--- src/rtl/leaf_spine_tx.sv ---
// Leaf-to-spine transmit port: flit buffer plus credit-based flow control.
// Flits are sent only while the spine has free input-FIFO entries.
module leaf_spine_tx #(
  parameter int DWIDTH     = 16,
  parameter int FIFO_DEPTH = 8,
  parameter int CREDITS    = 8
) (
  input  logic                          clk,
  input  logic                          reset,
  input  logic [DWIDTH-1:0]             in_data,
  input  logic                          in_valid,
  output logic                          in_ready,
  output logic [DWIDTH-1:0]             out_data,
  output logic                          out_valid,
  input  logic                          credit_return,
  output logic [$clog2(FIFO_DEPTH):0]   fifo_count,
  output logic [6:0]                    credit_count,
  output logic                          credit_err
);

  localparam int AW = (FIFO_DEPTH > 1) ? $clog2(FIFO_DEPTH) : 1;
  localparam int CW = $clog2(FIFO_DEPTH) + 1;
  localparam logic [6:0] CRED = 7'(CREDITS);

  localparam logic [1:0] INIT   = 2'd0;
  localparam logic [1:0] IDLE   = 2'd1;
  localparam logic [1:0] SEND   = 2'd2;
  localparam logic [1:0] NOCRED = 2'd3;

  logic [1:0]        state_q, state_d;
  logic [AW-1:0]     wr_ptr_q, wr_ptr_d;
  logic [AW-1:0]     rd_ptr_q, rd_ptr_d;
  logic [CW-1:0]     cnt_q, cnt_d;
  logic [6:0]        cred_q, cred_d;
  logic              err_q, err_d;
  logic              ovalid_q, ovalid_d;
  logic [DWIDTH-1:0] odata_q, odata_d;
  logic [DWIDTH-1:0] mem_q [FIFO_DEPTH];

  logic push;
  logic pop;
  logic ret;

  assign in_ready = (cnt_q < CW'(FIFO_DEPTH));
  assign push     = in_valid && in_ready;
  // IDLE pops directly so a lone flit leaves one edge after its push.
  assign pop      = ((state_q == IDLE) || (state_q == SEND)) &&
                    (cnt_q != '0) && (cred_q != '0);
  assign ret      = credit_return && (state_q != INIT);

  // Buffer pointers, occupancy and output register.
  always_comb begin
    wr_ptr_d = wr_ptr_q;
    rd_ptr_d = rd_ptr_q;
    cnt_d    = cnt_q;
    ovalid_d = pop;
    odata_d  = odata_q;
    if (push) wr_ptr_d = wr_ptr_q + AW'(1);
    if (pop) begin
      rd_ptr_d = rd_ptr_q + AW'(1);
      odata_d  = mem_q[rd_ptr_q];
    end
    if (push && !pop)      cnt_d = cnt_q + CW'(1);
    else if (!push && pop) cnt_d = cnt_q - CW'(1);
  end

  // Credit accounting; an unmatched return at full credit is an overflow.
  always_comb begin
    cred_d = cred_q;
    err_d  = err_q;
    if (state_q == INIT) begin
      cred_d = CRED;
    end else if (ret && !pop) begin
      if (cred_q >= CRED) err_d = 1'b1;
      else cred_d = cred_q + 7'd1;
    end else if (!ret && pop) begin
      cred_d = cred_q - 7'd1;
    end
  end

  // Transmit state machine.
  always_comb begin
    state_d = state_q;
    case (state_q)
      INIT: state_d = IDLE;
      IDLE: begin
        if (cnt_q != '0) begin
          if (cred_q != '0) state_d = SEND;
          else state_d = NOCRED;
        end
      end
      SEND: begin
        if (cnt_q == '0) state_d = IDLE;
        else if (cred_q == '0) state_d = NOCRED;
      end
      NOCRED: if (cred_q != '0) state_d = SEND;
      default: state_d = INIT;
    endcase
  end

  // Control and output state, cleared asynchronously.
  always_ff @(posedge clk or posedge reset) begin
    if (reset) begin
      state_q  <= INIT;
      wr_ptr_q <= '0;
      rd_ptr_q <= '0;
      cnt_q    <= '0;
      cred_q   <= '0;
      err_q    <= 1'b0;
      ovalid_q <= 1'b0;
      odata_q  <= '0;
    end else begin
      state_q  <= state_d;
      wr_ptr_q <= wr_ptr_d;
      rd_ptr_q <= rd_ptr_d;
      cnt_q    <= cnt_d;
      cred_q   <= cred_d;
      err_q    <= err_d;
      ovalid_q <= ovalid_d;
      odata_q  <= odata_d;
    end
  end

  // Flit storage; contents are don't-care until written.
  always_ff @(posedge clk) begin
    if (push) mem_q[wr_ptr_q] <= in_data;
  end

  assign out_data     = odata_q;
  assign out_valid    = ovalid_q;
  assign fifo_count   = cnt_q;
  assign credit_count = cred_q;
  assign credit_err   = err_q;

endmodule

--- config.mk ---
export PLATFORM = asap7
export DESIGN_NAME = leaf_spine_tx
export DESIGN_NICKNAME = d
export VERILOG_FILES = /design/src/rtl/leaf_spine_tx.sv
export SDC_FILE = /design/constraint.sdc
export NUM_CORES = 1
export LEC_CHECK = 0
export BUFFER_PORTS_ARGS = -buffer_cell BUFx2_ASAP7_75t_R
export CAP_MARGIN = 25
export CORE_AREA = 1.2 1.2 17.2 17.4
export CORNER = WC
export CTS_CLUSTER_DIAMETER = 30
export DETAILED_ROUTE_END_ITERATION = 8
export DIE_AREA = 0 0 18.4 18.6
export GPL_ROUTABILITY_DRIVEN = 0
export SLEW_MARGIN = 20
export SYNTH_ARGS = -nofsm -noshare
export SYNTH_HDL_FRONTEND = slang
export SYNTH_SLANG_ARGS = --single-unit
--- constraint.sdc ---
# times in ps, capacitances in fF
create_clock -name clk -period 670 [get_ports clk]
set_clock_uncertainty 10 [all_clocks]
set_input_delay 33.5 -clock clk [delete_from_list [all_inputs] [get_ports clk]]
set_output_delay 33.5 -clock clk [all_outputs]
set_load 0.5 [all_outputs]
==> flow_summary.yaml, run 1 <==
synthesis:
  syn_avg_cell_area_um2: 0.129
  yosysTopAreaCellShare_pct: 33.2
  synth_warnings: 1
  netlist-cell-type-count: 35
  syn_area_um2: 112
  synthTopCellsByArea: "DFFHQNx1, DFFASRHQNx1, AO21x1"
  yosysSeqAreaShare_pct: 45.7
  synth_area_leader_cell: "DFFHQNx1"
  syn_inst: 872
  ys_ff_latch: 165
hold_path:
  hold_path_class: "input port to flip-flop"
  min_path_cells: 4
timing:
  rsz0062_at_grt: "false"
  hold_viol: 0
  fmax_mhz: 1650
  fin_crit_sh_pct: 90.6
  maxSlewViolCount: 0
  maxSlewHeadroom_pct: 24.4
  worst_pin_slew_ps: 242
  tns_ps: 0
  fin_crit_ps: 607
  setup_viol: 0
floorplanning:
  fp.dieH_um: 18.6
  ios: 50
  dieWidth_um: 18.4
  rows: 59
  start_util_pct: 44.3
  die_area_um2: 342
  coreArea_um2: 254
cts:
  cts_buffers: 17
  clockBufferDepth: 2
  clock_latency_ps: 125
  cts_setup_buffers: 0
  clk_pin_slew_ps: 25
  cts.sinks: 165
  h-tree-depth: 4
  root_buffer: "BUFx4"
  postCtsHoldBufs: 54
  cts_tree: "built"
  post_cts_resized: 0
flow_run:
  cap_violations: 0
worst_setup_path:
  cp.depth: 9
  cp-start-kind: "flip-flop"
  crit_family: "simple AND/OR/NAND/NOR gates"
  crit_type: "flip-flop to flip-flop"
  cp.required_ps: 773
  r2r_cells: 9
  critPathMaxStageDelay_ps: 122
  crit_buf_inv: 1
  critical_path.most_common_cell: "OR4x1"
  cp_cell_sequence: "AND3x2 > AO211x2 > AND2x2 > FAx1 > INVx1 > OR4x1 > OR4x1 > AO32x1 > AO22x1"
  worst-r2r-setup-slack_ps: 63
  crit_path_max_fanout: 8
  arrival_ps: 710
  critPathCaptureType: "flip-flop"
  cpMaxStageDelayCell: "DFFASRHQNx1"
pwr:
  p_seq_share_pct: 38.0
  p_leak_nw: 1320
  vdd_drop_max_mv: 4.87
  power.switching_mw: 0.450
  combPwrFrac_pct: 46.1
  internal_power_mw: 0.927
  clkPwrFrac_pct: 15.9
  swShare_pct: 32.6
  p_per_area_mw_per_mm2: 10700
finish:
  area.sequential_um2: 51.4
  fin_area_um2: 129
  final_util_pct: 50.8
  drive_gt1_share_pct: 28.0
  fillers: 1400
  most-common-layout-cells: "DFFHQNx1, BUFx2, AO21x1, NAND2x1, INVx1"
  final_common_cell: "DFFHQNx1"
  n_antenna_cell: 0
  syn_to_final_growth_pct: 14.5
  multiInputGateArea_um2: 51.7
  finalNetCount: 1019
drt:
  dr_wl_m4_um: 95
  wl_m3_um: 1030
  finalWirelength_um: 2140
  post_drt_via_cell_ratio: 6.63
  ant_nets: 0
  top_layer: "M5"
  first_iter_violations: 168
  firstDrtPassIters: 4
  route.detailed.drc: 0
  routedWlPerCell_um: 1.90
  m2_length_um: 981
  vias: 7470
status:
  status: "completed"
placement:
  hpwl_um: 1320
  portBuffers: 49
  dpl_cell_area_um2: 118
grt:
  grt_pass1_vias: 6646
  gr-total-overflow: 0
  grt_first_pass_wirelength_um: 3370
  track_usage_pct: 7.64
  grt_max_degree: 68
-- per-stage QoR --
| step | setup WS, ps | instances | power [mW] | hold slack, ps |
|---|---|---|---|---|
| after floorplan | 46.6 | 908 | 1.08 | 36.2 |
| after global placement | 78.2 | 1034 | 1.15 | 72.0 |
| after detailed placement | 73.2 | 1034 | 1.15 | 72.2 |
| after CTS | 63.7 | 1119 | 1.38 | 0.00301 |
| after global routing | 49.7 | 1126 | 1.43 | 1.15 |
| final | 63.2 | 1126 | 1.38 | 5.02 |
-- power by group through the flow --
stage	Combinational (mW)	Sequential, mW	Clock [mW]
CTS	0.636	0.524	0.222
global route	0.674	0.531	0.229
floorplan	0.555	0.523	0
finish	0.635	0.523	0.219
detailed placement	0.624	0.531	0
global placement	0.621	0.531	0
-- flip-flops by register name, indices dropped and copies added, names as in the netlist --
name          count
mem_q           128
credit_err        1
wr_ptr_q          3
fifo_count        4
rd_ptr_q          3
credit_count      7
out_data         16
out_valid         1
state_q           2
-- logic make-up after synthesis --
group | after synthesis | share of synthesized area, %
other | 1 | 0.0389
AO/OA/AOI/OAI | 236 | 21.2
XOR/XNOR | 8 | 1.14
flip-flops | 165 | 45.7
adder cells (fa/ha/maj) | 4 | 0.661
buffers and inverters | 168 | 8.35
AND/OR/NAND/NOR | 290 | 23.0
-- worst register-to-register path: stages, from the launching register on --
cell,delay [ps]
DFFASRHQNx1,122
AND3x2,58
AO211x2,56
AND2x2,42
FAx1,47
INVx1,42
OR4x1,63
OR4x1,68
AO32x1,48
AO22x1,39
-- area by class of cell --
cell class | count | area share [%]
clock buffer | 26 | 4.24
clock inverter | 5 | 0.260
multi-input combinational | 538 | 40.1
sequential | 165 | 39.9
tap | 118 | 2.67
tie | 37 | 1.26
timing repair buffer | 132 | 7.98
inverter | 105 | 3.59
-- cells in the mapped netlist --
| master | instances |
|---|---|
| AND2x2 | 5 |
| AND3x1 | 22 |
| AND3x2 | 1 |
| AND4x1 | 2 |
| AND4x2 | 1 |
| AND5x1 | 4 |
| AO211x2 | 1 |
| AO21x1 | 116 |
| AO22x1 | 2 |
| AO32x1 | 7 |
| AOI21x1 | 4 |
| AOI22x1 | 1 |
| BUFx2 | 58 |
| BUFx3 | 3 |
| BUFx6f | 2 |
| DFFASRHQNx1 | 37 |
| DFFHQNx1 | 128 |
| FAx1 | 3 |
| INVx1 | 104 |
| INVx2 | 1 |
| MAJx2 | 1 |
| NAND2x1 | 106 |
| NAND3x1 | 1 |
| NOR2x1 | 99 |
| NOR3x1 | 1 |
| OA211x2 | 64 |
| OA21x2 | 36 |
| OAI21x1 | 4 |
| OAI22x1 | 1 |
| OR2x2 | 2 |
| OR3x1 | 38 |
| OR4x1 | 6 |
| OR5x1 | 2 |
| TIEHIx1 | 1 |
| XNOR2x2 | 8 |
-- routing by layer --
layer,up-vias,GRT usage (%)
M1,3081,-
M2,4123,18.8
M3,229,15.1
M4,37,1.81
M5,0,1.64
M6,0,0
M7,-,0
-- path summary, 6_finish.rpt --
| kind | from | end |
|---|---|---|
| hold / removal | in_data[0] | mem_q[1][0] |
| setup / recovery | credit_count[1] | credit_count[6] |
| min in group asynchronous | reset | credit_count[1] |
| setup reg to reg | credit_count[1] | credit_count[6] |
| max in group asynchronous | reset | wr_ptr_q[0] |
| hold reg to reg | credit_err | credit_err |
(Power assumes the default switching activity.)
==> inputs of run 2 (changes only) <==
clock period = 710 ps   (was 670 ps; I/O delays follow)
==> flow_summary.yaml, run 2 (same netlist as run 1, synthesis figures left out) <==
status:
  status: "completed"
timing:
  worst_pin_slew_ps: 238
  maxSlewHeadroom_pct: 25.8
  rsz0062_at_grt: "false"
  tns_ps: 0
  fmax_mhz: 1700
  setup_viol: 0
  finalHoldWorstSlack_ps: 2.69
  fin_crit_sh_pct: 83.0
  fin_crit_ps: 589
  hold_viol: 0
  maxSlewViolCount: 0
floorplanning:
  rows: 59
  ios: 50
  die_area_um2: 342
  start_util_pct: 44.3
  fp.dieH_um: 18.6
  coreArea_um2: 254
  dieWidth_um: 18.4
cts:
  clock_latency_ps: 124
  cts.sinks: 165
  post_cts_resized: 0
  cts_tree: "built"
  cts_setup_buffers: 0
  root_buffer: "BUFx4"
  cts_buffers: 17
  h-tree-depth: 4
  clockBufferDepth: 2
  clk_pin_slew_ps: 25
finish:
  multiInputGateArea_um2: 51.7
  most-common-layout-cells: "DFFHQNx1, AO21x1, BUFx2, NAND2x1, INVx1"
  finalNetCount: 1011
  final_common_cell: "DFFHQNx1"
  fillers: 1417
  n_antenna_cell: 0
  syn_to_final_growth_pct: 15.1
  largest_register: "mem_q"
  largest_reg_flops: 128
  drive_gt1_share_pct: 27.6
  area.sequential_um2: 51.4
worst_setup_path:
  cp_cell_sequence: "AND3x2 > AO211x2 > AND2x2 > FAx1 > INVx1 > OR4x1 > OR4x1 > AO32x1 > AO22x1"
  r2r_cells: 9
  critical_path.most_common_cell: "OR4x1"
  crit_family: "simple AND/OR/NAND/NOR gates"
  reg2reg_to: "credit_count[6]"
  critPathMaxStageDelay_ps: 125
  r2r_start: "credit_count[0]"
  cpMaxStageDelayCell: "DFFASRHQNx1"
  cp.required_ps: 820
  crit_buf_inv: 1
  crit_type: "flip-flop to flip-flop"
  arrival_ps: 699
  cp-start-kind: "flip-flop"
  worst-r2r-setup-slack_ps: 121
  crit_path_max_fanout: 6
  critPathCaptureType: "flip-flop"
grt:
  gr-total-overflow: 0
  grt_max_degree: 38
  grt_first_pass_wirelength_um: 3420
  grt_pass1_vias: 6774
  track_usage_pct: 7.74
placement:
  hpwl_um: 1390
  portBuffers: 49
hold_path:
  min-delay-start: "in_data[12]"
  hold_path_class: "input port to flip-flop"
  whs_endpoint: "mem_q[3][12]"
  min_path_cells: 4
pwr:
  p_leak_nw: 1380
  p_per_area_mw_per_mm2: 10100
  vdd_drop_max_mv: 5.77
drt:
  finalWirelength_um: 2180
  first_iter_violations: 151
  post_drt_via_cell_ratio: 6.73
  firstDrtPassIters: 4
  route.detailed.drc: 0
  ant_nets: 0
  vias: 7530
  routedWlPerCell_um: 1.95
flow_run:
  cap_violations: 0
[run 2: cell count changes in the layout (fill, tap and decap cells not counted), moves of 3 or more]
cell    change
BUFx10      +6
BUFx2      -11
BUFx3       -4
BUFx6f      +3
[run 2: tightest hold or removal path, stage by stage]
cell and delay (ps):
BUFx2 23, BUFx2 27, BUFx2 37, AO21x1 35
[run 2: layout make-up]
class                   instances  area share (%)
clock inverters                 3           0.146
well taps                     118            2.66
multi-input cells             538            39.9
inverters                     105            3.58
clock buffers                  29            4.71
flip-flops and latches        165            39.7
repair buffers                124            8.07
tie cells                      37            1.25
[run 2: metal layers]
layer	GRT usage, %	up-vias	wire (um)
M4	1.89	38	118
M1	-	3066	-
M7	0	-	0
M6	0	0	0
M5	1.44	0	34
M2	19.4	4185	1000
M3	15.1	241	1030
[run 2: repair_timing]
item	4_1_cts	5_1_grt
hold buffers	37	3
setup endpoints to repair	0	0
endpoints found under the hold margin	168	23
[run 2: worst max-delay path by stage]
stage / from / end / slack (ps) / depth (start not counted)
global route: credit_count[0] / fifo_count[2] / 92 / 9
detailed placement: credit_count[0] / credit_count[6] / 126 / 9
CTS: credit_count[0] / credit_count[6] / 125 / 9
floorplan: credit_count[3] / fifo_count[2] / 87 / 12
finish: credit_count[0] / credit_count[6] / 121 / 9
global placement: credit_count[0] / credit_count[6] / 133 / 9
[run 2: through the flow]
| stage | cells | total power [mW] | utilization (%) | worst slack [ps] | cell area [um^2] |
|---|---|---|---|---|---|
| after detailed placement | 1035 | 1.09 | 46.6 | 126 | 118 |
| after global routing | 1119 | 1.37 | 51.0 | 91.9 | 129 |
| after floorplan | 908 | 1.02 | - | 86.6 | 114 |
| after CTS | 1104 | 1.31 | 50.1 | 125 | 127 |
| after global placement | 1035 | 1.09 | 46.6 | 133 | 118 |
| final | 1119 | 1.31 | 51.0 | 121 | 129 |
[run 2: report_power, final]
part / switching [mW] / internal (mW)
sequential: 0.0805 / 0.417
combinational: 0.267 / 0.328
clock: 0.0785 / 0.141
total: 0.426 / 0.887
==> inputs of run 3 (changes only) <==
ABC_AREA = 1   (was default)
CORE_AREA = 1.2 1.2 17.1 17.3   (was 1.2 1.2 17.2 17.4)
DIE_AREA = 0 0 18.3 18.5   (was 0 0 18.4 18.6)
clock period = 620 ps   (was 710 ps; I/O delays follow)
==> flow_summary.yaml, run 3 <==
finish:
  n_antenna_cell: 0
  syn_to_final_growth_pct: 16.3
  fillers: 1276
  drive_gt1_share_pct: 29.2
  most-common-layout-cells: "AO21x1, DFFHQNx1, BUFx2, NAND2x1, NOR2x1"
  final_common_cell: "AO21x1"
  largest_register: "mem_q"
  finalNetCount: 975
  largest_reg_flops: 128
  fin_area_um2: 129
hold_path:
  whs_endpoint: "mem_q[7][1]"
  min-delay-start: "in_data[1]"
  hold_path_class: "input port to flip-flop"
  min_path_cells: 4
cts:
  cts.sinks: 165
  clk_pin_slew_ps: 26
  cts_setup_buffers: 0
  post_cts_resized: 0
  clock_latency_ps: 125
  postCtsHoldBufs: 69
  clockBufferDepth: 2
  cts_tree: "built"
  root_buffer: "BUFx4"
  h-tree-depth: 4
  cts_buffers: 17
timing:
  worst_pin_slew_ps: 221
  fin_crit_sh_pct: 87.7
  rsz0062_at_grt: "false"
  setup_viol: 0
  finalHoldWorstSlack_ps: 5.01
  maxSlewHeadroom_pct: 30.8
  fin_crit_ps: 544
  fmax_mhz: 1840
  maxSlewViolCount: 0
  tns_ps: 0
  hold_viol: 0
placement:
  hpwl_um: 1350
  dpl_cell_area_um2: 117
  portBuffers: 49
worst_setup_path:
  reg2reg_to: "fifo_count[2]"
  critPathCaptureType: "flip-flop"
  cp.required_ps: 702
  crit_buf_inv: 1
  crit_path_max_fanout: 6
  critPathMaxStageDelay_ps: 138
  crit_type: "flip-flop to flip-flop"
  worst-r2r-setup-slack_ps: 76
  cp.depth: 10
  r2r_start: "credit_count[3]"
  cpMaxStageDelayCell: "DFFASRHQNx1"
  r2r_cells: 10
  cp_cell_sequence: "NAND2x2 > NOR2x2 > NAND2x2 > NAND2x2 > NAND2x1 > FAx1 > INVx1 > FAx1 > NOR2x1 > AO21x1"
  crit_family: "simple AND/OR/NAND/NOR gates"
  arrival_ps: 626
  critical_path.most_common_cell: "NAND2x2"
  cp-start-kind: "flip-flop"
floorplanning:
  ios: 50
  dieWidth_um: 18.3
  start_util_pct: 44.1
  coreArea_um2: 252
  die_area_um2: 339
  rows: 59
  fp.dieH_um: 18.5
status:
  status: "completed"
synthesis:
  synth_most_common_cell: "AO21x1"
  async_flop_share_pct: 22.4
  syn_inst: 810
  netlist-cell-type-count: 31
  synthTopCellsByArea: "DFFHQNx1, AO21x1, DFFASRHQNx1"
  yosysSeqAreaShare_pct: 46.3
  synthSimpleGateAreaFrac_pct: 17.9
  synth_warnings: 1
  ys_ff_latch: 165
  yosysTopAreaCellShare_pct: 33.6
  synth_area_leader_cell: "DFFHQNx1"
  syn_area_um2: 111
  synth_comb_area_leader: "compound AO/OA/AOI/OAI gates"
  syn_avg_cell_area_um2: 0.137
  synthAdderAreaFrac_pct: 0.552
  synth_ff_type: "DFFHQNx1"
  synth-compound-area-share_pct: 27.5
  synth_xor_area_share_pct: 2.32
  ys_top_cells_by_count: "AO21x1, DFFHQNx1, NAND2x1"
pwr:
  vdd_drop_max_mv: 6.19
  p_per_area_mw_per_mm2: 12400
  total_power_mw: 1.61
  p_leak_nw: 1330
drt:
  route.detailed.drc: 0
  finalWirelength_um: 2280
  first_iter_violations: 85
  post_drt_via_cell_ratio: 7.07
  firstDrtPassIters: 3
  vias: 7653
  routedWlPerCell_um: 2.11
  ant_nets: 0
flow_run:
  cap_violations: 0
grt:
  grt_pass1_vias: 7193
  track_usage_pct: 8.23
  gr-total-overflow: 0
  grt_first_pass_wirelength_um: 3630
  grt_max_degree: 67
## run 3: cell count changes after synthesis, sizes merged, moves of 13 or more
cell	before	now
AO21	116	199
OA21	36	65
NOR2	99	83
INV	105	44
XOR2	0	13
OAI22	1	16
OR3	38	5
OA211	64	0
OAI21	4	25
## run 3: worst max-delay path by stage
| stage | start | end | slack [ps] |
|---|---|---|---|
| 2_1_floorplan | credit_count[0] | credit_count[4] | 96 |
| 3_3_place_gp | credit_count[3] | credit_count[6] | 85 |
| 3_5_place_dp | credit_count[3] | fifo_count[2] | 79 |
| 4_1_cts | credit_count[3] | fifo_count[2] | 72 |
| 5_1_grt | credit_count[3] | fifo_count[2] | 54 |
| 6_report | credit_count[3] | fifo_count[2] | 76 |
## run 3: worst register-to-register path: stages, from the launching register on
cell and delay [ps]:
DFFASRHQNx1 138, NAND2x2 38, NOR2x2 23, NAND2x2 32, NAND2x2 33, NAND2x1 46, FAx1 37, INVx1 28
FAx1 77, NOR2x1 23, AO21x1 26
## run 3: report_power, final
part	total (mW)	switching (mW)	internal, mW
combinational	0.779	0.369	0.410
sequential	0.576	0.0940	0.482
clock	0.250	0.0996	0.150
total	1.61	0.562	1.04
## run 3: cell type report
cell class | instances | area (um^2) | share of cell area (%)
tap | 118 | 3.44 | 2.66
clock buffer | 23 | 5.31 | 4.11
tie | 37 | 1.62 | 1.25
multi-input combinational | 548 | 53.5 | 41.4
clock inverter | 9 | 0.919 | 0.711
inverter | 44 | 2.13 | 1.65
timing repair buffer | 139 | 10.9 | 8.41
sequential | 165 | 51.4 | 39.8
## run 3: cells by family after synthesis
kind of cell / count (synthesis)
xor gates and xnor gates: 16
AOI/OAI and AO/OA: 314
other: 1
adders and majority gates: 3
DFF: 165
and+or+nand+nor: 215
buffers and inverters: 96
## run 3: per-stage QoR
| stage | utilization [%] | setup slack, ps | std cells |
|---|---|---|---|
| floorplan | - | 96.1 | 846 |
| global placement | 46.5 | 85.1 | 979 |
| detailed placement | 46.5 | 79.4 | 979 |
| CTS | 51.0 | 72.4 | 1080 |
| global route | 51.2 | 54.2 | 1083 |
| finish | 51.2 | 76.0 | 1083 |
## run 3: routing by layer
layer | vias up | global-route usage (%) | wire (um)
M7 | - | 0 | 0
M3 | 345 | 17.2 | 1130
M1 | 2942 | - | -
M2 | 4327 | 19.1 | 964
M5 | 2 | 1.76 | 34
M6 | 0 | 0 | 0
M4 | 37 | 1.88 | 157
